## src/rtl/vend_pkg.sv

```systemverilog
// Shared definitions for the newspaper vending machine and its coin acceptor.
// Latency: n/a (types and constants only).
// Backpressure: n/a.
package vend_pkg;

    // Coin codes presented to the vending machine FSM. 2'b11 is never driven.
    localparam logic [1:0] COIN_NONE = 2'b00;
    localparam logic [1:0] COIN_5    = 2'b01;
    localparam logic [1:0] COIN_10   = 2'b10;

    // Coin acceptor state encoding.
    typedef enum logic [2:0] {
        ACC_IDLE     = 3'd0,
        ACC_QUALIFY  = 3'd1,
        ACC_HELD     = 3'd2,
        ACC_ISSUE    = 3'd3,
        ACC_GAP      = 3'd4,
        ACC_REJ      = 3'd5,
        ACC_JAM      = 3'd6,
        ACC_WAIT_CLR = 3'd7
    } acc_state_t;

    // Vending machine credit memory encoding (credit accumulated so far).
    typedef enum logic [1:0] {
        MEM_0  = 2'd0,
        MEM_5  = 2'd1,
        MEM_10 = 2'd2,
        MEM_15 = 2'd3
    } mem_t;

    // Coin code for a single-sensor event: nickel sensor wins when it is the one high.
    function automatic logic [1:0] coin_of(input logic nickel_hi);
        return nickel_hi ? COIN_5 : COIN_10;
    endfunction

endpackage

```

## src/rtl/sync2.sv

```systemverilog
// Two-flop synchroniser for one asynchronous level input.
// Latency: 2 clk cycles from input change to sync_o.
// Backpressure: none; free-running.
module sync2 (
    input  logic clk,
    input  logic rstn,
    input  logic async_i,
    output logic sync_o
);

    logic meta_q;
    logic sync_q;

    // Two back-to-back flops; the first may go metastable, the second resolves it.
    always_ff @(posedge clk or negedge rstn) begin
        if (!rstn) begin
            meta_q <= 1'b0;
            sync_q <= 1'b0;
        end else begin
            meta_q <= async_i;
            sync_q <= meta_q;
        end
    end

    assign sync_o = sync_q;

endmodule

```

## src/rtl/coin_acceptor.sv

```systemverilog
// Debounces nickel/dime sensors and emits one coin code pulse per valid insertion.
// Latency: coin pulse 3 clk edges after the first edge that samples the raw sensor low.
// Backpressure: none; consumer samples coin every cycle, pulses are not held.
module coin_acceptor #(
    parameter int DEBOUNCE_CYCLES = 16,
    parameter int JAM_CYCLES      = 4096,
    parameter int GAP_CYCLES      = 8
) (
    input  logic       clk,
    input  logic       rstn,
    input  logic       nickel_raw,
    input  logic       dime_raw,
    input  logic       enable,
    output logic [1:0] coin,
    output logic       reject,
    output logic       jam
);

    import vend_pkg::*;

    localparam int CNT_W = $clog2(JAM_CYCLES);

    localparam logic [CNT_W-1:0] CNT_MAX   = {CNT_W{1'b1}};
    localparam logic [CNT_W-1:0] QUAL_LAST = CNT_W'(DEBOUNCE_CYCLES - 1);
    localparam logic [CNT_W-1:0] JAM_LAST  = CNT_W'(JAM_CYCLES - 1);
    localparam logic [CNT_W-1:0] GAP_LAST  = CNT_W'(GAP_CYCLES - 1);

    logic             n_s;
    logic             d_s;
    acc_state_t       state_q;
    logic [CNT_W-1:0] cnt_q;
    logic [CNT_W-1:0] cnt_sat_d;
    logic [1:0]       kind_q;
    logic             en_q;
    logic [1:0]       coin_q;
    logic             reject_q;
    logic             jam_q;
    logic             latched_hi;
    logic             other_hi;
    logic             any_hi;

    sync2 u_sync_nickel (
        .clk     (clk),
        .rstn    (rstn),
        .async_i (nickel_raw),
        .sync_o  (n_s)
    );

    sync2 u_sync_dime (
        .clk     (clk),
        .rstn    (rstn),
        .async_i (dime_raw),
        .sync_o  (d_s)
    );

    // Sensor views relative to the coin currently being tracked, plus saturating count.
    always_comb begin
        latched_hi = (kind_q == COIN_5) ? n_s : d_s;
        other_hi   = (kind_q == COIN_5) ? d_s : n_s;
        any_hi     = n_s | d_s;
        cnt_sat_d  = (cnt_q == CNT_MAX) ? cnt_q : cnt_q + CNT_W'(1);
    end

    // Acceptor FSM; outputs are registered alongside the state transition that produces them.
    always_ff @(posedge clk or negedge rstn) begin
        if (!rstn) begin
            state_q  <= ACC_IDLE;
            cnt_q    <= '0;
            kind_q   <= COIN_NONE;
            en_q     <= 1'b0;
            coin_q   <= COIN_NONE;
            reject_q <= 1'b0;
            jam_q    <= 1'b0;
        end else begin
            // Pulse outputs default low; only ISSUE and REJ raise them for one cycle.
            coin_q   <= COIN_NONE;
            reject_q <= 1'b0;

            case (state_q)
                ACC_IDLE: begin
                    if (n_s && d_s) begin
                        // Both chutes active together: collision, never credited.
                        state_q <= ACC_REJ;
                    end else if (any_hi) begin
                        kind_q  <= coin_of(n_s);
                        cnt_q   <= '0;
                        state_q <= ACC_QUALIFY;
                    end
                end

                ACC_QUALIFY: begin
                    if (other_hi) begin
                        state_q <= ACC_REJ;
                    end else if (!latched_hi) begin
                        // Dropped before the debounce window filled: glitch, no output.
                        state_q <= ACC_IDLE;
                    end else begin
                        cnt_q <= cnt_sat_d;
                        if (cnt_sat_d == QUAL_LAST) begin
                            state_q <= ACC_HELD;
                        end
                    end
                end

                ACC_HELD: begin
                    if (other_hi) begin
                        state_q <= ACC_REJ;
                    end else if (!latched_hi) begin
                        // Coin has left the chute; enable is captured on this edge only.
                        en_q    <= enable;
                        state_q <= ACC_ISSUE;
                    end else begin
                        cnt_q <= cnt_sat_d;
                        if (cnt_sat_d == JAM_LAST) begin
                            cnt_q   <= '0;
                            jam_q   <= 1'b1;
                            state_q <= ACC_JAM;
                        end
                    end
                end

                ACC_ISSUE: begin
                    if (en_q) begin
                        coin_q <= kind_q;
                    end else begin
                        reject_q <= 1'b1;
                    end
                    cnt_q   <= '0;
                    state_q <= ACC_GAP;
                end

                ACC_GAP: begin
                    // Lockout: sensors ignored until the gap has elapsed.
                    if (cnt_q == GAP_LAST) begin
                        cnt_q   <= '0;
                        state_q <= ACC_IDLE;
                    end else begin
                        cnt_q <= cnt_sat_d;
                    end
                end

                ACC_REJ: begin
                    reject_q <= 1'b1;
                    cnt_q    <= '0;
                    state_q  <= ACC_WAIT_CLR;
                end

                ACC_JAM: begin
                    cnt_q   <= '0;
                    state_q <= ACC_WAIT_CLR;
                end

                ACC_WAIT_CLR: begin
                    // Chute must read empty for a full debounce window before re-arming.
                    if (any_hi) begin
                        cnt_q <= '0;
                    end else if (cnt_q == QUAL_LAST) begin
                        cnt_q   <= '0;
                        jam_q   <= 1'b0;
                        state_q <= ACC_GAP;
                    end else begin
                        cnt_q <= cnt_sat_d;
                    end
                end

                default: begin
                    cnt_q   <= '0;
                    state_q <= ACC_IDLE;
                end
            endcase
        end
    end

    assign coin   = coin_q;
    assign reject = reject_q;
    assign jam    = jam_q;

endmodule

```

## config.mk

```make
export PLATFORM = asap7
export DESIGN_NAME = coin_acceptor
export DESIGN_NICKNAME = d
export VERILOG_FILES = /design/src/rtl/vend_pkg.sv /design/src/rtl/sync2.sv /design/src/rtl/coin_acceptor.sv
export SDC_FILE = /design/constraint.sdc
export NUM_CORES = 1
export LEC_CHECK = 0
export ABC_CLOCK_PERIOD_IN_PS = 600
export CORE_AREA = 1 1 10.7 8.5
export CORNER = TC
export DETAILED_ROUTE_END_ITERATION = 6
export DIE_AREA = 0 0 11.7 9.5
export DONT_BUFFER_PORTS = 1
export GPL_ROUTABILITY_DRIVEN = 0
export GPL_TIMING_DRIVEN = 0
export SYNTH_ARGS = -nofsm -noshare
export SYNTH_HDL_FRONTEND = slang
export SYNTH_HIERARCHICAL = 1
export SYNTH_MINIMUM_KEEP_SIZE = 0
export SYNTH_SLANG_ARGS = --single-unit
```

## constraint.sdc

```tcl
# times in ps, capacitances in fF
create_clock -name clk -period 600 [get_ports clk]
set_clock_uncertainty 15 [all_clocks]
set_input_delay 0 -clock clk [delete_from_list [all_inputs] [get_ports clk]]
set_output_delay 0 -clock clk [all_outputs]
set_load 2 [all_outputs]
```

======== Word-level counts from Yosys, hierarchy flattened ========
Index checks and enable logic that the tools add are counted.
word-level totals
  flip-flop bits (word level) ............. 26
  output and inout bits ................... 4
  logic and storage cells ................. 89
operators by class
  equality and inequality tests ........... 26
  muxes and demuxes ....................... 37
  bitwise gates (word level) .............. 4
  reductions and logical operators ........ 10
  $add $sub $neg .......................... 1
operator list
  cell                                            number
  two-way mux 12 bit                              11
  one-hot mux 12 bit (6 select lines)             1
  two-way mux 3 bit                               11
  == test 12 bit, second input constant           2
  == test 12 x 4 -> 1 bit, second input constant  2
  one-hot mux 3 bit (7 select lines)              1
  != test 2 bit, second input constant            10
  AND reduction 6 bit                             3
  adder 12 x 1 -> 12 bit, second input constant   1
  == test 12 x 3 -> 1 bit, second input constant  1
  == test 3 bit, second input constant            4
  two-way mux 1 bit                               8
  != test 4 bit, second input constant            2
  == test 3 x 2 -> 1 bit, second input constant   2
  two-way mux 2 bit                               3
  AND reduction 3 bit                             2
  one-hot mux 1 bit (2 select lines)              2
  == test 3 x 1 -> 1 bit, second input constant   1
  zero test 3 bit                                 1
  != test 3 bit, second input constant            1
  NOT 1 bit                                       3
  OR reduction 3 bit                              1
  == test 2 x 1 -> 1 bit, second input constant   1
  nonzero test 2 bit                              1
  other kinds (3)                                 3

======== Longest topological paths before layout ========
Gate-level depths: netlist of run 1.
  depth after elaboration ................. 7
  mapped depth ............................ 10

======== By module ========
Netlist of run 1, hierarchy kept.
modules (own cells, without submodules)
  module         seq. area each (µm²)  cells each  instances  area an instance (µm²)
  coin_acceptor  8.340                 201         1          25.500
  sync2          0.758                 5           2          0.948

======== Worst setup path after synthesis of run 1 ========
Ideal clock, no wire load.
  path kind ............................... reg2reg
  start ................................... register cnt_q[0]
  end ..................................... register cnt_q[0]
  data required time ...................... 576.6 ps
  setup slack ............................. 205.8 ps
  library setup time ...................... 8.4 ps
  clock period less this slack ............ 394.2 ps
  cell stages (with the launch flop) ...... 10
  data arrival time ....................... 370.8 ps
  cells stage by stage .................... DFFASRHQNx1 > OR4x1 > BUFx2 > AO21x1 > AO221x1 > OR4x1 > AO221x1 > BUFx6f > OA21x2 > OA21x2
on the way
  word-level cells in the longest chain between the ends .. 7
RTL lines
  element                                                   RTL line              text
  start, declared                                           coin_acceptor.sv:31   logic [CNT_W-1:0] cnt_q;
  start signal, assigned                                    coin_acceptor.sv:98   cnt_q <= cnt_sat_d;
  start signal, assigned                                    coin_acceptor.sv:113  cnt_q <= cnt_sat_d;
  start signal, assigned                                    coin_acceptor.sv:138  cnt_q <= cnt_sat_d;
  adder 12 x 1 -> 12 bit or == test 12 bit (tied branches)  coin_acceptor.sv:61   cnt_sat_d = (cnt_q == CNT_MAX) ? cnt_q : cnt_q + CNT_W'(1);
  two-way mux 12 bit                                        coin_acceptor.sv:61
  == test 12 bit                                            coin_acceptor.sv:114  if (cnt_sat_d == JAM_LAST) begin
  two-way mux 12 bit                                        coin_acceptor.sv:114
  two-way mux 12 bit                                        coin_acceptor.sv:108  end else if (!latched_hi) begin
  two-way mux 12 bit                                        coin_acceptor.sv:106  if (other_hi) begin
  one-hot mux 12 bit (6 select lines) (*)                   coin_acceptor.sv:79   case (state_q)
Every way passes the cells marked *; elsewhere a longest branch is shown, timed or not. The select of a mux whose other input is x is not followed.
A chain may end at the register's enable or synchronous reset.

======== Worst setup path in the final report of run 1 ========
Ends and elaborated chain as after synthesis.

==> run summary, run 1 <==
Seq/Total Area, Yosys: 0.360
Post-CTS setup buffers: 0
Synth unique cells: 32
Max clock buf depth: 2
Reg2Reg Setup Slack: 177 ps
Worst EP arrival: 464 ps
Post-DP Area: 30.0 um^2
Fmax: 2.36 GHz
CTS buffer count: 3
Yosys reg bits: 26
Cell area after layout: 32.0 um^2
Hold Fails Final Rpt: 0
# nets final: 266
FP Rows: 27
Routed wl M3: 233 um
PD cells: 6470 mW/mm^2
Top_reg_cell synth: DFFASRHQNx1
Final WL: 531 um
Synthesized instance count: 211
Clock transition at path regs: 46 ps
Max_slew headroom: 0.641
# diodes: 0
DIE AREA: 111 um^2
CTS tree: built
Most area-consuming cells after synthesis: DFFASRHQNx1 36%, OA21x2 6.3%, AO21x1 5.7%
Final HPWL DP: 376 um
Setup violations, final: 0
DR vias/cell: 6.58
Setup TNS Final: 0 ps
Setup CP Type: flop to flop
RR Startpoint: cnt_q[0]$_DFFE_PN0P_
Wire per inst: 1.69 um
Synthesis Warnings: 34
LEAKAGE: 23.6 nW
Total congestion overflow: 0
# IOs: 9
Reg2reg end: cnt_q[0]$_DFFE_PN0P_
Outcome: finished clean
Worst reg-to-reg path cell count: 9
Die Ht: 9.50 um
Synth Cell Area: 27.4 um^2
CORE AREA: 70.5 um^2
Largest net degree at the start of global routing: 27
Worst slew pin tran: 115 ps
M4 wire len: 47 um
Critical path capture point type: flop
Htree depth: 1
Biggest area consumer among synthesized cells: DFFASRHQNx1
Area added between synthesis and finish: 16.7%
Top layer in use: M5
Vias in the first global route: 1843
Hold WC Path Type: primary input to asynchronous set/reset pin
Setup ws final: 177 ps
Yosys top cell area share: 0.360
Type of origin of the critical path: flop
Period utilisation layout: 0.706
I/O Buffers: 0
Max-cap violations: 0
Root Buffer Master: BUFx2
Share of cells above drive strength 1: 0.315
DRC: 0
Asr flop ratio synth: 1.00
Total GRT Usage: 0.0596
Hold slack: 10.3 ps
Post-Place Setup Slack: 179 ps
RSZ-0062 raised after global routing: false
Worst-Skew Late Latency: 52 ps
DRT M2 WL: 240 um
Worst-path maximum fanout: 10
CTS Sinks: 26
Final Max Slew Viols: 0
Die X: 11.7 um
Initial Utilization: 0.389
WP data required: 641 ps
Finished Core Util: 0.454
Peak supply drop: 1.85 mV
Post-route ant nets: 0
DRT Pass-1 Iters: 2
Synthesized area per cell: 0.130 um^2
Min Tclk post-route: 423 ps
Vias after detailed routing: 2066
DR iter-0 viols: 38
First-pass GRT wire length: 858 um
-- logic make-up after synthesis --
group           synth area share
xor+xnor                 0.00585
simple gates               0.250
flops                      0.360
other cells              0.00479
buf+inv                   0.0820
compound gates             0.298
-- area by class of cell --
cell class | count | area [um^2]
multi-input combinational | 146 | 15.2
clock buffer | 4 | 0.394
inverter | 25 | 1.22
sequential | 26 | 9.86
tie | 26 | 1.14
fill | 352 | 38.5
buffer | 11 | 1.02
timing repair buffer | 22 | 1.60
tap | 54 | 1.57
-- placed cells by master, fill, tap and decap left out, drive strengths merged, types with 5 or more instances in the layout --
cell type / Yosys / routed
AO22: 7 / 7
DFFASRHQN: 26 / 26
NAND2: 8 / 8
OR2: 5 / 5
AND2: 8 / 8
OAI21: 12 / 12
OA21: 17 / 17
OR4: 8 / 8
INV: 25 / 25
NOR2: 15 / 15
AO21: 18 / 18
BUF: 11 / 37
TIEHI: 3 / 26
AND3: 12 / 12
OR3: 12 / 12
-- cell usage after synthesis, types with 4 or more instances --
cell type	n
OA21x2	17
NAND2x1	8
DFFASRHQNx1	26
AO22x1	7
AND2x2	8
OR3x1	12
BUFx2	8
NOR2x1	15
INVx1	20
OAI21x1	12
AO21x1	18
INVx3	4
AOI21x1	4
OR2x2	5
OR4x1	7
AND3x1	12
-- power by group --
group	leakage (nW)	internal (mW)	switching [mW]
logic	19.0	0.0577	0.0645
clock network	0.443	0.0108	0.0155
registers	4.09	0.0489	0.00938
-- stage by stage --
step           instances  total power [mW]
2_1_floorplan        234             0.164
3_3_place_gp         288             0.176
3_5_place_dp         288             0.177
4_1_cts              314             0.207
5_1_grt              314             0.215
6_report             314             0.207
-- metal layers --
metal / up-vias / GRT usage
M1: 811 / -
M2: 1132 / 0.158
M3: 113 / 0.106
M4: 10 / 0.0148
M5: 0 / 0.0112
M6: 0 / 0
M7: - / 0
-- flip-flops by register name, summed over array words and instances (netlist names), 2 cells and up --
| name | cells |
|---|---|
| cnt_q | 12 |
| state_q | 3 |
| coin | 2 |
| kind_q | 2 |
-- how the worst max path moves through the flow --
stage	endpoint	slack (ps)	cells past startpoint	start
after floorplan	cnt_q[0]$_DFFE_PN0P_	206	9	cnt_q[0]$_DFFE_PN0P_
after global placement	cnt_q[0]$_DFFE_PN0P_	174	9	cnt_q[0]$_DFFE_PN0P_
after detailed placement	cnt_q[0]$_DFFE_PN0P_	179	9	cnt_q[0]$_DFFE_PN0P_
after CTS	cnt_q[0]$_DFFE_PN0P_	178	9	cnt_q[0]$_DFFE_PN0P_
after global routing	cnt_q[0]$_DFFE_PN0P_	166	9	cnt_q[0]$_DFFE_PN0P_
final	cnt_q[0]$_DFFE_PN0P_	177	9	cnt_q[0]$_DFFE_PN0P_
-- repair_timing --
action	CTS	global route
hold endpoints to repair	29	0
resized for setup	0	0
hold buffers	22	0
-- critical path: stages (launching register included) --
cell and delay (ps):
DFFASRHQNx1 89, OR4x1 62, BUFx2 44, AO21x1 27, AO221x1 32, OR4x1 46
AO221x1 43, BUFx6f 26, OA21x2 19, OA21x2 24
Note: power is estimated with default switching activity, not from simulation.
==> run 2, diff against run 1 <==
--- a/config.mk
+++ b/config.mk
@@ -5,11 +5,12 @@
 export SDC_FILE = /design/constraint.sdc
 export NUM_CORES = 1
 export LEC_CHECK = 0
-export ABC_CLOCK_PERIOD_IN_PS = 600
-export CORE_AREA = 1 1 10.7 8.5
+export ABC_AREA = 1
+export ABC_CLOCK_PERIOD_IN_PS = 360
+export CORE_AREA = 1 1 11.1 8.8
 export CORNER = TC
 export DETAILED_ROUTE_END_ITERATION = 6
-export DIE_AREA = 0 0 11.7 9.5
+export DIE_AREA = 0 0 12.1 9.8
 export DONT_BUFFER_PORTS = 1
 export GPL_ROUTABILITY_DRIVEN = 0
 export GPL_TIMING_DRIVEN = 0
==> constraint.sdc (replaced) <==
# times in ps, capacitances in fF
create_clock -name clk -period 360 [get_ports clk]
set_clock_uncertainty 15 [all_clocks]
set_input_delay 0 -clock clk [delete_from_list [all_inputs] [get_ports clk]]
set_output_delay 0 -clock clk [all_outputs]
set_load 2 [all_outputs]
==> run 2 against run 1 <==
Final cell count grew 16%. Setup slack lost 180 ps. Register-to-register slack lost 180 ps. Maximum frequency grew 18%. Sequential share of layout area shrank 4.1 points. Power grew 110%. Die area grew 6.7%. Synthesized area grew 7.8%. Via count grew 3.0%. Global-route usage shrank 0.097 points. Hold slack lost 5.5 ps. Largest cell class unchanged. Largest power group unchanged.
==> run summary, run 2 <==
Outcome: finished clean
Die X: 12.1 um (+3.4%)
Asr flop ratio synth: 1.00 (unchanged)
First-pass GRT wire length: 926 um (+7.9%)
CTS buffer count: 3 (unchanged)
Comb pwr share: 0.658 (+0.067)
Most area-consuming cells after synthesis: DFFASRHQNx1 33%, NAND2x1 9.5%, OAI21x1 8.7%
Clock share of power: 0.087 (-0.040)
# diodes: 0 (unchanged)
Cell family with most CP delay: simple AND/OR/NAND/NOR gates
Top_reg_cell synth: DFFASRHQNx1
Fillers: 406 (+15%)
Biggest regs: cnt_q (12), state_q (3)
Post-Place Cells: 313 (+8.7%)
Total congestion overflow: 0 (unchanged)
Peak supply drop: 3.54 mV (+92%)
Vias in the first global route: 1945 (+5.5%)
Critical path cell sequence: NOR2x2, NAND2x2, NOR2x2, NAND2x2, OAI21x1, NAND2x2, NOR3x2, NAND2x2, NAND2x2, AND2x4, BUFx12f, OAI21x1
M4 wire len: 35 um (-26%)
Commonest non-fill, non-tap cell in the layout: INVx1
Vias after detailed routing: 2127 (+3.0%)
Die Ht: 9.80 um (+3.2%)
Post-DP Area: 32.2 um^2 (+7.4%)
FP Rows: 28 (+3.7%)
Routed wl M3: 263 um (+13%)
Int Pwr: 0.223 mW (+90%)
Share of cells above drive strength 1: 0.327 (+0.0115)
Worst EP arrival: 381 ps (-84 ps)
Critical path capture point type: flop
Clock transition at path regs: 48 ps (+2 ps)
Seq/Total Area, Yosys: 0.334 (-0.0261)
Max_slew headroom: 0.643 (+0.00200)
Wire per inst: 1.49 um (-12%)
Min Tclk post-route: 359 ps (-63.9 ps)
Total GRT Usage: 0.0586 (-0.000967)
Final Max Slew Viols: 0 (unchanged)
LEAKAGE: 31.0 nW (+31%)
Biggest area consumer among synthesized cells: DFFASRHQNx1
Final HPWL DP: 374 um (-0.43%)
Max clock buf depth: 2 (unchanged)
Worst-Skew Late Latency: 53 ps (about the same)
Htree depth: 1 (unchanged)
Synth Cell Area: 29.5 um^2 (+7.8%)
DR vias/cell: 5.83 (-11%)
# nets final: 315 (+18%)
Cell mode on critical path: NAND2x2
Number of flip-flops in the largest register: 12 (unchanged)
Type of origin of the critical path: flop
Period utilisation layout: 0.998 (+0.293)
I/O Buffers: 0 (unchanged)
Initial Utilization: 0.389 (about the same)
Yosys reg bits: 26 (unchanged)
RSZ-0062 raised after global routing: true
Slowest-stage cell, CP: DFFASRHQNx1
Sw frac: 0.476 (+0.0437)
Synthesized area per cell: 0.126 um^2 (-2.8%)
Commonest cells after routing, fill and taps aside: 34 x INVx1, 31 x NAND2x1
CTS Sinks: 26 (unchanged)
Register with the most flip-flops: cnt_q
Hold WC Path Type: primary input to asynchronous set/reset pin
Worst slew pin tran: 114 ps (-0.639 ps)
Worst-path maximum fanout: 7 (-3)
Synthesis Warnings: 34 (unchanged)
Top-count cell post-synth: INVx1
CORE AREA: 75.9 um^2 (+7.8%)
Fmax: 2.78 GHz (+18%)
Setup CP Type: flop to flop
DIE AREA: 119 um^2 (+6.7%)
Largest net degree at the start of global routing: 27 (unchanged)
DR iter-0 viols: 55 (+45%)
Setup TNS Final: 0 ps (unchanged)
Synth unique cells: 30 (-6.3%)
Root Buffer Master: BUFx2
Area added between synthesis and finish: 24.8%
DRC: 0 (unchanged)
Sequential power share: 0.255 (-0.027)
CTS tree: built
Synthesized instance count: 234 (+11%)
Final WL: 544 um (+2.4%)
Hold Fails Final Rpt: 0 (unchanged)
Post-route insts no fill: 365 (+16%)
Post-route ant nets: 0 (unchanged)
Hold slack: 4.80 ps (-5.49 ps)
PD cells: 11600 mW/mm^2 (+79%)
# IOs: 9 (unchanged)
Synth top cells by count: 36 x INVx1, 32 x NAND2x1, 26 x DFFASRHQNx1
WP data required: 381 ps (-260 ps)
DRT M2 WL: 242 um (+0.83%)
Cell area after layout: 36.9 um^2 (+15%)
Max-cap violations: 0 (unchanged)
Crit path largest cell delay: 76 ps (-13 ps)
Sw power: 0.203 mW (+130%)
Setup violations, final: 0 (unchanged)
Yosys top cell area share: 0.334 (-0.0261)
DRT Pass-1 Iters: 3 (+1)
Worst path bufs/invs: 1 (-1)
[run 2: cell types whose count changed after synthesis, moves of 6 or more]
| cell | change |
|---|---|
| NAND2x2 | +6 |
| AO22x1 | -7 |
| NAND2x1 | +24 |
| OAI21x1 | +10 |
| OR3x1 | -7 |
| NAND3x1 | +6 |
| XOR2x2 | +6 |
| AOI21x1 | +8 |
| OA21x2 | -15 |
| INVx1 | +16 |
| OR4x1 | -7 |
[run 2: worst min-delay path: stages]
cell and delay [ps]:
BUFx2 13, BUFx2 16, BUFx2 15, BUFx2 16, BUFx2 55
[run 2: what timing repair did]
| item | in CTS | in global routing |
|---|---|---|
| resized for setup | 8 | 1 |
| endpoints found under the hold margin | 29 | 0 |
| setup buffers | 20 | 6 |
| setup endpoints to repair | 16 | 16 |
| pin swaps | 15 | 7 |
| cloned | 1 | 0 |
| hold buffers | 21 | 0 |
[run 2: final timing paths]
path	start	endpoint	slack (ps)	cells after the start
setup / recovery	cnt_q[0]$_DFFE_PN0P_	cnt_q[10]$_DFFE_PN0P_	0.6	12
hold / removal	rstn	cnt_q[8]$_DFFE_PN0P_	5	5
setup reg to reg	cnt_q[0]$_DFFE_PN0P_	cnt_q[10]$_DFFE_PN0P_	0.6	12
hold reg to reg	u_sync_nickel/meta_q$_DFF_PN0_	u_sync_nickel/sync_o$_DFF_PN0_	35	1
max in group asynchronous	rstn	en_q$_DFFE_PN0P_	296	5
min in group clk	enable	en_q$_DFFE_PN0P_	6	6
[run 2: area by class of cell]
class                           instances  area (um^2)  share of cell area
Inverter                               43         2.08              0.0565
Tap cell                               56         1.63              0.0443
Buffer                                  6        0.729              0.0198
Clock buffer                            3        0.219             0.00593
Tie cell                               26         1.14              0.0308
Multi-Input combinational cell        156         17.1               0.463
Clock inverter                          1       0.0729             0.00198
Sequential cell                        26         9.86               0.267
Timing Repair Buffer                   48         4.07               0.110
[run 2: power by group through the flow]
stage          combinational, mW  clock, mW  sequential, mW
6_report                   0.281     0.0371           0.109
5_1_grt                    0.294     0.0409           0.110
4_1_cts                    0.278     0.0386           0.108
3_5_place_dp               0.241          0           0.112
3_3_place_gp               0.241          0           0.112
2_1_floorplan              0.219          0           0.110
[run 2: cell families after synthesis]
kind of cell	count (synthesis)	synth area share
simple gates	97	0.333
flops	26	0.334
compound gates	52	0.197
other cells	3	0.00444
xor+xnor	7	0.0380
buf+inv	49	0.0938
[run 2: per-layer routing]
| layer | global-route usage | part of all wire |
|---|---|---|
| M2 | 0.150 | 0.44 |
| M3 | 0.113 | 0.48 |
| M4 | 0.0164 | 0.064 |
| M5 | 0.00523 | 0.0074 |
| M6 | 0 | 0 |
| M7 | 0 | 0 |
[run 2: through the flow]
| stage | util | total power [mW] | worst slack [ps] |
|---|---|---|---|
| after floorplan | - | 0.329 | -11.2 |
| after global placement | 0.424 | 0.353 | -44.3 |
| after detailed placement | 0.424 | 0.353 | -43.6 |
| after CTS | 0.478 | 0.425 | -0.461 |
| after global routing | 0.486 | 0.445 | -14.9 |
| final | 0.486 | 0.426 | 0.590 |
